**src/rtl/ptp_tx_gen_if.sv**
```systemverilog
// Request/response and GMII transmit bundle for the PTP event-frame generator.
// The master side requests frames and supplies RTC time; the slave side is the generator.
interface ptp_tx_gen_if;
    logic [79:0] rtc_timer_in;
    logic        tx_req;
    logic [3:0]  tx_msgid;
    logic [15:0] tx_seqid;
    logic        tx_busy;
    logic        tx_done;
    logic [79:0] tx_ts;
    logic        gmii_ctrl;
    logic [7:0]  gmii_data;

    modport master (
        output rtc_timer_in, tx_req, tx_msgid, tx_seqid,
        input  tx_busy, tx_done, tx_ts, gmii_ctrl, gmii_data
    );

    modport slave (
        input  rtc_timer_in, tx_req, tx_msgid, tx_seqid,
        output tx_busy, tx_done, tx_ts, gmii_ctrl, gmii_data
    );
endinterface

```
**src/rtl/ptp_tx_gen.sv**
```systemverilog
// One-step PTP event-frame transmitter: preamble, 60-byte L2 PTP frame with the
// RTC time captured at the SFD edge, CRC-32 FCS and inter-frame gap on GMII.
module ptp_tx_gen #(
    parameter logic [47:0] SRC_MAC  = 48'h00_0A_35_00_00_01,
    parameter logic [63:0] CLOCK_ID = 64'h000A35FFFE000001,
    parameter logic [15:0] PORT_NUM = 16'h0001
) (
    input  logic         gmii_clk,
    input  logic         rst,
    ptp_tx_gen_if.slave  tx_if
);

    typedef enum logic [2:0] {
        S_IDLE  = 3'd0,
        S_PRE   = 3'd1,
        S_FRAME = 3'd2,
        S_FCS   = 3'd3,
        S_IFG   = 3'd4
    } state_t;

    state_t      r_state;
    state_t      w_state_nxt;
    logic [6:0]  r_cnt;
    logic        w_accept;
    logic [3:0]  r_msgid;
    logic [15:0] r_seqid;
    logic [79:0] r_ts;
    logic [31:0] r_crc;
    logic [7:0]  r_data;
    logic        r_ctrl;
    logic        r_busy;
    logic        r_done;
    logic [7:0]  w_frame_byte;
    logic [7:0]  w_fcs_byte;

    function automatic logic [31:0] crc32_byte(input logic [31:0] crc_in, input logic [7:0] data);
        logic [31:0] c;
        c = crc_in ^ {24'h000000, data};
        for (int i = 0; i < 8; i++) begin
            if (c[0]) begin
                c = {1'b0, c[31:1]} ^ 32'hEDB88320;
            end else begin
                c = {1'b0, c[31:1]};
            end
        end
        return c;
    endfunction

    function automatic logic [7:0] control_field(input logic [3:0] msgid);
        logic [7:0] cf;
        case (msgid)
            4'h0:    cf = 8'h00;
            4'h1:    cf = 8'h01;
            default: cf = 8'h05;
        endcase
        return cf;
    endfunction

    // Next-state decode; the last IFG cycle also samples tx_req so a held
    // request restarts exactly 12 idle cycles after the previous FCS.
    always_comb begin
        w_state_nxt = r_state;
        w_accept    = 1'b0;
        case (r_state)
            S_IDLE: begin
                if (tx_if.tx_req) begin
                    w_state_nxt = S_PRE;
                    w_accept    = 1'b1;
                end else begin
                    w_state_nxt = S_IDLE;
                end
            end
            S_PRE: begin
                if (r_cnt == 7'd7) w_state_nxt = S_FRAME;
                else               w_state_nxt = S_PRE;
            end
            S_FRAME: begin
                if (r_cnt == 7'd59) w_state_nxt = S_FCS;
                else                w_state_nxt = S_FRAME;
            end
            S_FCS: begin
                if (r_cnt == 7'd3) w_state_nxt = S_IFG;
                else               w_state_nxt = S_FCS;
            end
            S_IFG: begin
                if (r_cnt == 7'd11) begin
                    if (tx_if.tx_req) begin
                        w_state_nxt = S_PRE;
                        w_accept    = 1'b1;
                    end else begin
                        w_state_nxt = S_IDLE;
                    end
                end else begin
                    w_state_nxt = S_IFG;
                end
            end
            default: w_state_nxt = S_IDLE;
        endcase
    end

    // State register and byte counter, cleared on every state change.
    always_ff @(posedge gmii_clk) begin
        if (rst) begin
            r_state <= S_IDLE;
            r_cnt   <= 7'd0;
        end else begin
            r_state <= w_state_nxt;
            if ((w_state_nxt != r_state) || (r_state == S_IDLE)) r_cnt <= 7'd0;
            else                                                 r_cnt <= r_cnt + 7'd1;
        end
    end

    // Request fields captured on accept so the frame in flight is stable.
    always_ff @(posedge gmii_clk) begin
        if (rst) begin
            r_msgid <= 4'h0;
            r_seqid <= 16'h0000;
        end else if (w_accept) begin
            r_msgid <= tx_if.tx_msgid;
            r_seqid <= tx_if.tx_seqid;
        end
    end

    // FRAME byte map indexed by the byte counter.
    always_comb begin
        w_frame_byte = 8'h00;
        case (r_cnt)
            7'd0:    w_frame_byte = 8'h01;
            7'd1:    w_frame_byte = 8'h1B;
            7'd2:    w_frame_byte = 8'h19;
            7'd6:    w_frame_byte = SRC_MAC[47:40];
            7'd7:    w_frame_byte = SRC_MAC[39:32];
            7'd8:    w_frame_byte = SRC_MAC[31:24];
            7'd9:    w_frame_byte = SRC_MAC[23:16];
            7'd10:   w_frame_byte = SRC_MAC[15:8];
            7'd11:   w_frame_byte = SRC_MAC[7:0];
            7'd12:   w_frame_byte = 8'h88;
            7'd13:   w_frame_byte = 8'hF7;
            7'd14:   w_frame_byte = {4'h0, r_msgid};
            7'd15:   w_frame_byte = 8'h02;
            7'd17:   w_frame_byte = 8'h2C;
            7'd34:   w_frame_byte = CLOCK_ID[63:56];
            7'd35:   w_frame_byte = CLOCK_ID[55:48];
            7'd36:   w_frame_byte = CLOCK_ID[47:40];
            7'd37:   w_frame_byte = CLOCK_ID[39:32];
            7'd38:   w_frame_byte = CLOCK_ID[31:24];
            7'd39:   w_frame_byte = CLOCK_ID[23:16];
            7'd40:   w_frame_byte = CLOCK_ID[15:8];
            7'd41:   w_frame_byte = CLOCK_ID[7:0];
            7'd42:   w_frame_byte = PORT_NUM[15:8];
            7'd43:   w_frame_byte = PORT_NUM[7:0];
            7'd44:   w_frame_byte = r_seqid[15:8];
            7'd45:   w_frame_byte = r_seqid[7:0];
            7'd46:   w_frame_byte = control_field(r_msgid);
            7'd47:   w_frame_byte = 8'h7F;
            7'd48:   w_frame_byte = r_ts[79:72];
            7'd49:   w_frame_byte = r_ts[71:64];
            7'd50:   w_frame_byte = r_ts[63:56];
            7'd51:   w_frame_byte = r_ts[55:48];
            7'd52:   w_frame_byte = r_ts[47:40];
            7'd53:   w_frame_byte = r_ts[39:32];
            7'd54:   w_frame_byte = r_ts[31:24];
            7'd55:   w_frame_byte = r_ts[23:16];
            7'd56:   w_frame_byte = r_ts[15:8];
            7'd57:   w_frame_byte = r_ts[7:0];
            default: w_frame_byte = 8'h00;
        endcase
    end

    // FCS is the complemented CRC, least-significant byte first.
    always_comb begin
        w_fcs_byte = 8'h00;
        case (r_cnt[1:0])
            2'd0:    w_fcs_byte = ~r_crc[7:0];
            2'd1:    w_fcs_byte = ~r_crc[15:8];
            2'd2:    w_fcs_byte = ~r_crc[23:16];
            2'd3:    w_fcs_byte = ~r_crc[31:24];
            default: w_fcs_byte = 8'h00;
        endcase
    end

    // Registered GMII outputs, CRC accumulation and SFD-edge timestamp capture.
    always_ff @(posedge gmii_clk) begin
        if (rst) begin
            r_ctrl <= 1'b0;
            r_data <= 8'h00;
            r_busy <= 1'b0;
            r_done <= 1'b0;
            r_ts   <= 80'h0;
            r_crc  <= 32'hFFFFFFFF;
        end else begin
            r_ctrl <= 1'b0;
            r_data <= 8'h00;
            r_done <= 1'b0;
            r_busy <= (r_state != S_IDLE);
            case (r_state)
                S_PRE: begin
                    r_ctrl <= 1'b1;
                    r_crc  <= 32'hFFFFFFFF;
                    if (r_cnt == 7'd7) begin
                        r_data <= 8'hD5;
                        r_ts   <= tx_if.rtc_timer_in;
                    end else begin
                        r_data <= 8'h55;
                    end
                end
                S_FRAME: begin
                    r_ctrl <= 1'b1;
                    r_data <= w_frame_byte;
                    r_crc  <= crc32_byte(r_crc, w_frame_byte);
                end
                S_FCS: begin
                    r_ctrl <= 1'b1;
                    r_data <= w_fcs_byte;
                end
                S_IFG: begin
                    r_done <= (r_cnt == 7'd0);
                end
                default: begin
                    r_ctrl <= 1'b0;
                end
            endcase
        end
    end

    assign tx_if.gmii_ctrl = r_ctrl;
    assign tx_if.gmii_data = r_data;
    assign tx_if.tx_busy   = r_busy;
    assign tx_if.tx_done   = r_done;
    assign tx_if.tx_ts     = r_ts;

endmodule

```
**src/flat_wrapper.sv**
```systemverilog
// flat-port wrapper written by rule: the top's interface ports become plain ports
module ptp_tx_gen_flat 
#(
    parameter logic [47:0] SRC_MAC  = 48'h00_0A_35_00_00_01,
    parameter logic [63:0] CLOCK_ID = 64'h000A35FFFE000001,
    parameter logic [15:0] PORT_NUM = 16'h0001
)
  (gmii_clk, rst, tx_if_rtc_timer_in, tx_if_tx_req, tx_if_tx_msgid, tx_if_tx_seqid, tx_if_tx_busy, tx_if_tx_done, tx_if_tx_ts, tx_if_gmii_ctrl, tx_if_gmii_data);
  ptp_tx_gen_if tx_if_i ();
  input  logic gmii_clk;
  input  logic rst;
  input wire logic [$bits(tx_if_i.rtc_timer_in)-1:0] tx_if_rtc_timer_in;
  input wire logic [$bits(tx_if_i.tx_req)-1:0] tx_if_tx_req;
  input wire logic [$bits(tx_if_i.tx_msgid)-1:0] tx_if_tx_msgid;
  input wire logic [$bits(tx_if_i.tx_seqid)-1:0] tx_if_tx_seqid;
  output wire logic [$bits(tx_if_i.tx_busy)-1:0] tx_if_tx_busy;
  output wire logic [$bits(tx_if_i.tx_done)-1:0] tx_if_tx_done;
  output wire logic [$bits(tx_if_i.tx_ts)-1:0] tx_if_tx_ts;
  output wire logic [$bits(tx_if_i.gmii_ctrl)-1:0] tx_if_gmii_ctrl;
  output wire logic [$bits(tx_if_i.gmii_data)-1:0] tx_if_gmii_data;
  assign tx_if_i.rtc_timer_in = tx_if_rtc_timer_in;
  assign tx_if_i.tx_req = tx_if_tx_req;
  assign tx_if_i.tx_msgid = tx_if_tx_msgid;
  assign tx_if_i.tx_seqid = tx_if_tx_seqid;
  assign tx_if_tx_busy = tx_if_i.tx_busy;
  assign tx_if_tx_done = tx_if_i.tx_done;
  assign tx_if_tx_ts = tx_if_i.tx_ts;
  assign tx_if_gmii_ctrl = tx_if_i.gmii_ctrl;
  assign tx_if_gmii_data = tx_if_i.gmii_data;
  ptp_tx_gen #(.SRC_MAC(SRC_MAC), .CLOCK_ID(CLOCK_ID), .PORT_NUM(PORT_NUM)) u_core (.gmii_clk(gmii_clk), .rst(rst), .tx_if(tx_if_i));
endmodule
```
**config.mk**
```make
export PLATFORM = ihp-sg13g2
export DESIGN_NAME = ptp_tx_gen_flat
export DESIGN_NICKNAME = d
export VERILOG_FILES = /design/src/rtl/ptp_tx_gen_if.sv /design/src/rtl/ptp_tx_gen.sv /design/src/flat_wrapper.sv
export SDC_FILE = /design/constraint.sdc
export NUM_CORES = 1
export LEC_CHECK = 0
export BUFFER_PORTS_ARGS = -buffer_cell sg13g2_buf_2
export CAP_MARGIN = 20
export CORE_MARGIN = 35
export CORE_UTILIZATION = 35
export DETAILED_ROUTE_END_ITERATION = 6
export GPL_TIMING_DRIVEN = 0
export SKIP_CTS_REPAIR_TIMING = 1
export SLEW_MARGIN = 0
export SYNTH_ARGS = -nofsm -noshare
export SYNTH_HDL_FRONTEND = slang
export SYNTH_SLANG_ARGS = --single-unit
```
**constraint.sdc**
```tcl
create_clock -name gmii_clk -period 2.5 [get_ports gmii_clk]
set_input_delay 0 -clock gmii_clk [delete_from_list [all_inputs] [get_ports gmii_clk]]
set_output_delay 0 -clock gmii_clk [all_outputs]
set_load 0.05 [all_outputs]
```
* Word-level counts from Yosys, hierarchy flattened
Index checks and enable logic that the tools add are counted.
Storage, ports and cells: flip-flop bits (word level) 153, bits of input ports 103, output and inout port bits 91, logic and storage cells 118
Operators by class: $add $sub $neg 1, equality and inequality tests 41, mux-type cells 38, bitwise operators 14, reduce and logical (&&, ||, !) cells 14
Operator list (count):
- 32-bit two-way mux | 22
- 8-bit one-hot mux with 26 select lines | 1
- 7-bit by 6-bit equality test with 1-bit output (second input constant) | 21
- 13-bit inverter with 14-bit output | 8
- 32-bit one-hot mux with 2 select lines | 1
- 7-bit by 4-bit equality test with 1-bit output (second input constant) | 6
- 8-bit inverter | 4
- 8-bit one-hot mux with 4 select lines | 1
- 32-bit by 8-bit XOR with 32-bit output | 1
- 8-bit one-hot mux with 3 select lines | 1
- 3-bit one-hot mux with 5 select lines | 1
- 7-bit by 2-bit equality test with 1-bit output (second input constant) | 2
- 8-bit two-way mux | 1
- 2-bit OR reduction | 4
- 7-bit by 1-bit adder with 7-bit output (second input constant) | 1
- 7-bit by 1-bit equality test with 1-bit output (second input constant) | 1
- 7-bit by 3-bit equality test with 1-bit output (second input constant) | 1
- 7-bit by 5-bit equality test with 1-bit output (second input constant) | 1
- 7-bit logical NOT | 1
- 3-bit by 2-bit equality test with 1-bit output (second input constant) | 2
- 3-bit two-way mux | 2
- 3-bit one-hot mux with 2 select lines | 1
- 1-bit two-way mux | 5
- 2-bit equality test (second input constant) | 2
- other kinds (17) | 17

* Logic depth before layout (Yosys ltp)
Gate-level depths: netlist of run 1.
word-level depth 35, depth in mapped cells 13, depth with buffers taken out 10

* Worst setup path before layout of run 1
OpenSTA, ideal clock, no wires.
kind register -> register, from register u_core.r_cnt[1], to register u_core.r_crc[24], library setup time 0.129 ns, arrival 1.828 ns, required time 2.371 ns, path slack 0.544 ns, cell stages (with the launch flop) 13, buffers on the path 3, period minus slack after synthesis 1.956 ns, path through dfrbpq_1 -> buf_8 -> buf_16 -> buf_4 -> mux2_1 -> a221oi_1 -> a21oi_1 -> or3_2 -> xnor2_1 -> xnor2_1 -> xnor2_1 -> xor2_1 -> a22oi_1
Between the ends: word-level cells in the longest chain between the ends 32, elaborated cells between the ends (all ways) 64, those cells by class eq/ne: 30; mux: 24; bitwise: 6; reduce/logical: 4
Ends and longest elaborated chain:
- from (decl) | line ptp_tx_gen.sv:23 | logic [6:0] r_cnt;
- from (signal assigned) | line ptp_tx_gen.sv:109 | else r_cnt <= r_cnt + 7'd1;
- 7-bit by 6-bit equality test with 1-bit output (tied with other cells) | line ptp_tx_gen.sv:127 | case (r_cnt)
- 4-bit OR reduction (no source line) or 2-bit OR reduction (tied branches)
- 8-bit one-hot mux with 26 select lines * | line ptp_tx_gen.sv:127
- 32-bit by 8-bit XOR with 32-bit output * | line ptp_tx_gen.sv:38 | c = crc_in ^ {24'h000000, data};
- 32-bit two-way mux * | line ptp_tx_gen.sv:40 | if (c[0]) begin
- 32-bit two-way mux * | line ptp_tx_gen.sv:196 | case (r_state)
- 32-bit two-way mux * | line ptp_tx_gen.sv:184 | if (rst) begin
- 13-bit inverter with 14-bit output (no source line)
- [... 16 more ...]
- 32-bit two-way mux * | line ptp_tx_gen.sv:196
- 32-bit two-way mux * | line ptp_tx_gen.sv:184
- 32-bit two-way mux * | line ptp_tx_gen.sv:40
- 32-bit two-way mux * | line ptp_tx_gen.sv:196
- 32-bit two-way mux * | line ptp_tx_gen.sv:184
- 13-bit inverter with 14-bit output (no source line)
- 32-bit two-way mux * | line ptp_tx_gen.sv:40
- 32-bit one-hot mux with 2 select lines * | line ptp_tx_gen.sv:196
- to (signal assigned) | line ptp_tx_gen.sv:210 | r_crc <= crc32_byte(r_crc, w_frame_byte);
- to (decl) | line ptp_tx_gen.sv:28 | logic [31:0] r_crc;
Mark *: on every way between the ends. The rest lies on a longest branch, timed or not. The select of a mux whose other input is x is not followed. A chain may end at the register's enable or synchronous reset.

* Worst setup path after layout of run 1
from register u_core.r_cnt[4], to register u_core.r_crc[29]
Between the ends: word-level cells in the longest chain between the ends 29, elaborated cells between the ends (all ways) 63, those cells by class eq/ne: 30; mux: 24; bitwise: 5; reduce/logical: 4
Ends and longest elaborated chain (line):
- 7-bit by 6-bit equality test with 1-bit output (tied with other cells) | ptp_tx_gen.sv:127
- 4-bit OR reduction (no source line) or 2-bit OR reduction (tied branches)
- 8-bit one-hot mux with 26 select lines * | ptp_tx_gen.sv:127
- 32-bit by 8-bit XOR with 32-bit output * | ptp_tx_gen.sv:38
- 32-bit two-way mux * | ptp_tx_gen.sv:40
- 32-bit two-way mux * | ptp_tx_gen.sv:196
- 32-bit two-way mux * | ptp_tx_gen.sv:184
- 32-bit two-way mux * | ptp_tx_gen.sv:40
- [... 13 more ...]
- 32-bit two-way mux * | ptp_tx_gen.sv:184
- 13-bit inverter with 14-bit output (no source line) or 32-bit two-way mux (tied branches)
- 32-bit two-way mux * | ptp_tx_gen.sv:40
- 32-bit two-way mux * | ptp_tx_gen.sv:196
- 32-bit two-way mux * | ptp_tx_gen.sv:184
- 13-bit inverter with 14-bit output (no source line)
- 32-bit two-way mux * | ptp_tx_gen.sv:40
- 32-bit one-hot mux with 2 select lines * | ptp_tx_gen.sv:196
Marked as above.

==> impl_metrics.json, run 1 <==
{
  "worstPathMaxFanout": 8,
  "gr-total-overflow": 0,
  "wire_per_inst_um": 33.5,
  "vdd_ir_drop_max_v": 0.00670,
  "hold_start": "tx_if_tx_req",
  "grt_start_max_net_pins": 17,
  "yosys_warnings": 1,
  "h-tree-depth": 5,
  "status": "finished, violations left",
  "max_stage_delay_ns": 0.29,
  "drive_gt1_share_pct": 20.2,
  "worstRegToRegCells": 15,
  "clk_latency_ns": 0.38,
  "crit_required_ns": 2.74,
  "violations": "max-fanout violations, negative setup slack",
  "yosysTopAreaCellShare_pct": 46.2,
  "grt_pass1_vias": 8961,
  "die_area_mm2": 0.0814,
  "drc": 0,
  "holdPathStages": 5,
  "synth_most_common_cell": "nand2_1",
  "worstSetupPathType": "reg -> reg",
  "finalSetupViolations": 1,
  "fmax_ghz": 0.400,
  "postSynthCellCount": 1027,
  "r2r_start": "u_core.r_cnt[4]$_SDFF_PP0_",
  "cts_root_buf": "buf_8",
  "hold_path_class": "in -> reg",
  "diodes": 0,
  "synth_commonest_cells": "nand2_1 (235), dfrbpq_1 (153), a21oi_1 (128)",
  "nWellTaps": 0,
  "path_delay_family": "simple AND/OR/NAND/NOR gates",
  "crit_buf_inv": 5,
  "core_area_mm2": 0.0455,
  "synth.distinct_cells": 40,
  "die_x_um": 285,
  "relSlewSlack_pct": 82.3,
  "drt_first_pass_iters": 7,
  "yosysTopAreaCell": "dfrbpq_1",
  "cp_slowest_cell": "nor3_1",
  "io_buffer_count": 192,
  "num_vias": 9851,
  "worst_setup_path_end_kind": "flop",
  "clk_pin_slew_ns": 0.03,
  "avgViaCountPerCell": 5.95,
  "synth_ff_type": "dfrbpq_1",
  "drv_cap": 0,
  "clockBufferDepth": 3,
  "start_util_pct": 35.7,
  "cp_cell_sequence": "buf_16 -> buf_16 -> buf_1 -> nand2b_2 -> nor3_1 -> a22oi_1 -> o21ai_1 -> or4_1 -> xor2_1 -> buf_2 -> xnor2_1 -> xnor2_1 -> buf_2 -> xor2_1 -> a22oi_1",
  "synth-seq-cells": 153,
  "pre_cts_slack_ns": -0.918,
  "final_design_area_no_fill_mm2": 0.0234,
  "cts_tree": "built",
  "gp_congestion": 0.571,
  "syn-cell-area_mm2": 0.0162,
  "ant_nets": 0,
  "syn_to_final_growth_pct": 44.0,
  "clock-sinks": 153,
  "cellPowerDensity_mw_per_mm2": 279,
  "seq_area_mm2": 0.00750,
  "drv_fanout": 1,
  "track_usage_pct": 8.39,
  "syn_avg_cell_area_um2": 15.8,
  "die_y_um": 285,
  "min_to": "u_core.r_seqid[5]$_SDFFE_PP0P_",
  "seq_area_frac_synth_pct": 46.2,
  "hold_viol": 0,
  "hpwlAfterDp_um": 43800,
  "crit_path_start_kind": "flop",
  "r2r-end": "u_core.r_crc[29]$_SDFFE_PP1P_",
  "synthTopCellsByArea": "dfrbpq_1 (46%), nand2_1 (11%), a21oi_1 (7.2%), xnor2_1 (5.7%), a22oi_1 (3.0%)",
  "drt-total-wl_um": 55500,
  "setup_ws_ns": -0.00189,
  "ios": 194,
  "cp.arrival_ns": 2.74,
  "cts-buffers-inserted": 49,
  "grt_antenna_before_repair": 0,
  "slew_viol_final": 0,
  "place_area_mm2": 0.0196,
  "final_nets": 1753,
  "power_leakage_nw": 1550,
  "grt_pass1_wl_um": 74400,
  "tightestPinTransition_ns": 0.444,
  "rows": 56,
  "timing.final.crit_share_pct": 100,
  "finClkSkew_ns": 0.0106,
  "finalPower_mw": 6.53,
  "drtIter0Drc": 819,
  "period_minus_slack_ns": 2.50,
  "reg2reg_slack_ns": -0.002,
  "nFillCells": 2570,
  "multiInputGateArea_mm2": 0.00754
}
==> worst max path at each step <==
stage,startpoint,to,depth (start not counted)
floorplan,u_core.r_cnt[1]$_SDFF_PP0_,u_core.r_crc[24]$_SDFFE_PP1P_,12
global placement,u_core.r_cnt[2]$_SDFF_PP0_,u_core.r_crc[27]$_SDFFE_PP1P_,13
detailed placement,u_core.r_cnt[2]$_SDFF_PP0_,u_core.r_crc[24]$_SDFFE_PP1P_,15
CTS,u_core.r_cnt[2]$_SDFF_PP0_,u_core.r_crc[27]$_SDFFE_PP1P_,15
global route,u_core.r_cnt[1]$_SDFF_PP0_,u_core.r_crc[23]$_SDFFE_PP1P_,19
finish,u_core.r_cnt[4]$_SDFF_PP0_,u_core.r_crc[29]$_SDFFE_PP1P_,15
==> power by group <==
part	internal, mW	total (mW)	switching, mW
combinational	0.231	0.446	0.216
sequential	3.27	3.28	0.0115
clock	1.91	2.80	0.893
==> area by class of cell <==
class / instances / area share [%]
inverters: 36 / 0.846
multi-input cells: 752 / 32.3
tie cells: 153 / 4.75
repair buffers: 420 / 19.1
plain buffers: 85 / 4.36
clock inverters: 7 / 0.163
flip-flops and latches: 153 / 32.1
clock buffers: 49 / 6.44
==> metal layers <==
layer | vias to the layer above | part of all wire [%] | wire, um | track usage (%)
Metal2 | 4613 | 50 | 27600 | 20.8
Metal3 | 529 | 42 | 23200 | 13.1
Metal1 | 4694 | - | - | -
Metal5 | - | 0.26 | 144 | 0
Metal4 | 15 | 8.2 | 4560 | 0.497
==> cells in the final DEF (no fill, tap or decap), drive strengths merged, types with 17 or more instances in the layout <==
| master | Yosys | final |
|---|---|---|
| a21oi | 128 | 128 |
| a22oi | 45 | 45 |
| buf | 85 | 454 |
| dfrbpq | 153 | 153 |
| dlygate4sd3 | 0 | 100 |
| inv | 36 | 43 |
| nand2 | 235 | 235 |
| nand2b | 24 | 24 |
| nand3 | 23 | 23 |
| nor2 | 53 | 53 |
| nor3 | 19 | 19 |
| nor4 | 20 | 20 |
| o21ai | 30 | 30 |
| or2 | 19 | 19 |
| tiehi | 1 | 153 |
| xnor2 | 64 | 64 |
| xor2 | 17 | 17 |
==> registers in the layout, summed over array words and instances (netlist names) <==
| register | count |
|---|---|
| u_core.r_seqid | 16 |
| u_core.r_crc | 32 |
| u_core.r_msgid | 4 |
| u_core.r_state | 3 |
| u_core.tx_if.tx_ts | 80 |
| u_core.r_cnt | 7 |
| u_core.tx_if.tx_busy | 1 |
| u_core.tx_if.gmii_ctrl | 1 |
| u_core.tx_if.gmii_data | 8 |
| u_core.tx_if.tx_done | 1 |
==> per-stage QoR <==
| step | cells | TNS (ns) | utilization, % | hold slack, ns |
|---|---|---|---|---|
| after floorplan | 1179 | 0 | - | 0.106 |
| after global placement | 1371 | -0.243 | 41.9 | 0.174 |
| after detailed placement | 1439 | -17.70 | 43.0 | 0.177 |
| after CTS | 1495 | -18.38 | 46.4 | -0.237 |
| after global routing | 1655 | -0.615 | 51.3 | 0.0236 |
| final | 1655 | -0.00189 | 51.3 | 0.0164 |
==> cells by family after synthesis <==
| kind of cell | after synthesis | synth area share (%) |
|---|---|---|
| buffers and inverters | 121 | 7.40 |
| AOI/OAI and AO/OA | 212 | 12.6 |
| other | 1 | 0.0447 |
| and+or+nand+nor | 435 | 22.7 |
| DFF | 153 | 46.2 |
| muxes | 24 | 3.79 |
| xor gates and xnor gates | 81 | 7.25 |
==> tightest hold or removal path: cells and delay by family <==
| family | cells | cell delay, ns |
|---|---|---|
| buffers and inverters | 2 | 0.15 |
| AOI/OAI and AO/OA | 1 | 0.05 |
| and+or+nand+nor | 2 | 0.15 |
No activity file was read; power rests on OpenSTA's default activity.
==> run 2: changes to the inputs <==
--- a/config.mk
+++ b/config.mk
@@ -5,6 +5,7 @@
 export SDC_FILE = /design/constraint.sdc
 export NUM_CORES = 1
 export LEC_CHECK = 0
+export ABC_AREA = 1
 export BUFFER_PORTS_ARGS = -buffer_cell sg13g2_buf_2
 export CAP_MARGIN = 20
 export CORE_MARGIN = 35
==> run 2 against run 1 <==
- the flow finishes with violations (max-fanout violations)
- total power up 4.6%
- clock skew down 0.00086 ns
- maximum frequency up 4.6%
- utilization down 0.59 points
- die area down 0.43%
- critical path depth up 7
- cell count up 6.1%
- sequential share of layout area up 0.44 points
- flip-flop and latch count unchanged
- first-iteration DRC count up 0.73%
- routed wire length down 3.0%
- largest cell class is now sequential cells
==> impl_metrics.json, run 2 <==
{
  "cts-buffers-inserted": 49,
  "power.switching_mw": 1.27,
  "clkPwrFrac_pct": 40.8,
  "cts_root_buf": "buf_8",
  "timing.final.crit_share_pct": 95.7,
  "status": "finished, violations left",
  "synth_commonest_cells": "nand2_1 (177), a21oi_1 (166), dfrbpq_1 (153), o21ai_1 (153), inv_1 (148)",
  "worstSetupPathType": "reg -> reg",
  "final_nets": 1854,
  "hold_viol": 0,
  "syn-cell-area_mm2": 0.0161,
  "worstPathMaxFanout": 8,
  "p_int_mw": 5.55,
  "drt-total-wl_um": 53900,
  "r2r_start": "u_core.r_cnt[6]$_SDFF_PP0_",
  "numPlacedInstances": 1557,
  "final_common_cell": "buf_2",
  "fmax_ghz": 0.418,
  "die_area_mm2": 0.0811,
  "drtIter0Drc": 825,
  "violations": "max-fanout violations",
  "io_buffer_count": 193,
  "hpwlAfterDp_um": 42500,
  "postSynthCellCount": 1159,
  "r2r-end": "u_core.r_crc[8]$_SDFFE_PP1P_",
  "final_cell_mix": "buf_2 (202), nand2_1 (168), a21oi_1 (166)",
  "drt_first_pass_iters": 5,
  "fin_util_pct": 50.8,
  "syn_to_final_growth_pct": 42.8,
  "syn_avg_cell_area_um2": 13.9,
  "wire_per_inst_um": 30.7,
  "reg2reg_slack_ns": 0.11,
  "cts_tree": "built",
  "vdd_ir_drop_max_v": 0.00494,
  "seq_area_frac_synth_pct": 46.4,
  "crit_required_ns": 2.75,
  "core_area_mm2": 0.0454,
  "clk_latency_ns": 0.37,
  "p_comb_share_pct": 9.6,
  "cellPowerDensity_mw_per_mm2": 296,
  "start_util_pct": 35.5,
  "grt_pass1_wl_um": 72000,
  "clk_pin_slew_ns": 0.03,
  "clock-sinks": 153,
  "synth_most_common_cell": "nand2_1",
  "wl_metal3_um": 24300,
  "period_minus_slack_ns": 2.39,
  "gp_congestion": 0.564,
  "drv_fanout": 1,
  "tightestPinTransition_ns": 0.500,
  "finalSetupViolations": 0,
  "grt_pass1_vias": 9240,
  "wl_metal4_um": 4660,
  "yosys_warnings": 1,
  "setup_tns_ns": 0,
  "synth_ff_type": "dfrbpq_1",
  "ios": 194,
  "crit_path_start_kind": "flop",
  "synth-seq-cells": 153,
  "worst_setup_path_startpoint": "u_core.r_cnt[6]$_SDFF_PP0_",
  "track_usage_pct": 8.13,
  "nWellTaps": 0,
  "wl_metal2_um": 24800,
  "cp.arrival_ns": 2.64,
  "grt_antenna_before_repair": 0,
  "yosysTopAreaCellShare_pct": 46.4,
  "drv_cap": 0,
  "drive_gt1_share_pct": 19.4,
  "ant_nets": 0,
  "fin_cells": 1756,
  "worstRegToRegCells": 22,
  "grt_start_max_net_pins": 17,
  "clockBufferDepth": 3,
  "relSlewSlack_pct": 80.0,
  "crit_end": "u_core.r_crc[8]$_SDFFE_PP1P_",
  "gr-total-overflow": 0,
  "synthTopCellsByArea": "dfrbpq_1 (46%), a21oi_1 (9.3%), o21ai_1 (8.6%), nand2_1 (8.0%), inv_1 (5.0%)",
  "drc": 0,
  "diodes": 0,
  "avgViaCountPerCell": 5.71,
  "fin_hold_ws_ns": 0.118,
  "sequentialPowerShare_pct": 49.5,
  "h-tree-depth": 5,
  "yosysTopAreaCell": "dfrbpq_1",
  "largest_reg_flops": 80,
  "die_x_um": 285,
  "worst_setup_path_end_kind": "flop",
  "hold_path_class": "in -> reg",
  "swShare_pct": 18.6,
  "die_y_um": 285,
  "num_vias": 10029,
  "synth.distinct_cells": 33,
  "finClkSkew_ns": 0.00978,
  "rows": 56,
  "slew_viol_final": 0,
  "power_leakage_nw": 1540
}
run 2: layer usage:
metal	vias to the layer above	global-route usage (%)	share of wire, %
Metal5	-	0	0.22
Metal2	4570	18.7	46
Metal4	12	0.361	8.7
Metal3	518	13.9	45
Metal1	4929	-	-
run 2: power groups by stage:
stage | clock network (mW) | logic (mW) | registers [mW]
2_1_floorplan | 0 | 0.329 | 3.40
3_3_place_gp | 0 | 0.477 | 3.41
3_5_place_dp | 0 | 0.498 | 3.41
4_1_cts | 2.80 | 0.501 | 3.38
5_1_grt | 2.93 | 0.715 | 3.39
6_report | 2.79 | 0.656 | 3.38
run 2: area by class of cell:
type / instances / area, um^2
Inverter: 156 / 885
Multi-Input combinational cell: 784 / 7160
Clock buffer: 49 / 1500
Timing Repair Buffer: 389 / 4180
Sequential cell: 153 / 7500
Buffer: 65 / 671
Fill cell: 2684 / 22400
Clock inverter: 7 / 38.1
Tie cell: 153 / 1110
run 2: per-stage QoR:
| step | power (mW) | setup WS [ns] | area, um^2 |
|---|---|---|---|
| after CTS | 6.69 | -0.371 | 20900 |
| final | 6.83 | 0.107 | 23100 |
| after global routing | 7.03 | -0.0259 | 23100 |
| after global placement | 3.88 | 0.0718 | 19000 |
| after detailed placement | 3.91 | -0.346 | 19400 |
| after floorplan | 3.73 | 0.646 | 17200 |
run 2: cells by family (layout without fill, tap and decap cells):
| group | count (synthesis) | in the layout | synth area share (%) |
|---|---|---|---|
| AO/OA/AOI/OAI | 341 | 341 | 19.5 |
| flip-flops | 153 | 153 | 46.4 |
| buffers and inverters | 221 | 666 | 9.52 |
| AND/OR/NAND/NOR | 393 | 393 | 20.0 |
| XOR/XNOR | 50 | 50 | 4.50 |
| other | 1 | 153 | 0.0450 |
run 2: worst min path at each step:
stage / startpoint / endpoint / slack [ns] / cells past startpoint
CTS: tx_if_rtc_timer_in[3] / u_core.tx_if.tx_ts[3]$_SDFFE_PP0P_ / -0.21 / 3
detailed placement: tx_if_rtc_timer_in[34] / u_core.tx_if.tx_ts[34]$_SDFFE_PP0P_ / 0.21 / 3
global placement: tx_if_rtc_timer_in[71] / u_core.tx_if.tx_ts[71]$_SDFFE_PP0P_ / 0.21 / 3
global route: tx_if_tx_req / u_core.r_msgid[0]$_SDFFE_PP0P_ / 0.13 / 5
finish: tx_if_tx_req / u_core.r_seqid[15]$_SDFFE_PP0P_ / 0.12 / 5
floorplan: tx_if_rtc_timer_in[63] / u_core.tx_if.tx_ts[63]$_SDFFE_PP0P_ / 0.14 / 2
run 2: critical path: stages, from the launching register on:
cell      delay (ns)
dfrbpq_2        0.21
inv_2           0.06
nand3_1         0.06
buf_4           0.11
buf_8           0.09
buf_16          0.07
buf_4           0.11
nor3_2          0.05
buf_2           0.10
buf_2           0.08
a21oi_2         0.06
nand3_1         0.10
nor2_2          0.10
nand2_2         0.10
xnor2_1         0.14
xnor2_1         0.13
buf_2           0.14
xnor2_1         0.12
and2_1          0.13
buf_8           0.09
inv_4           0.02
o21ai_1         0.12
nand2_1         0.06
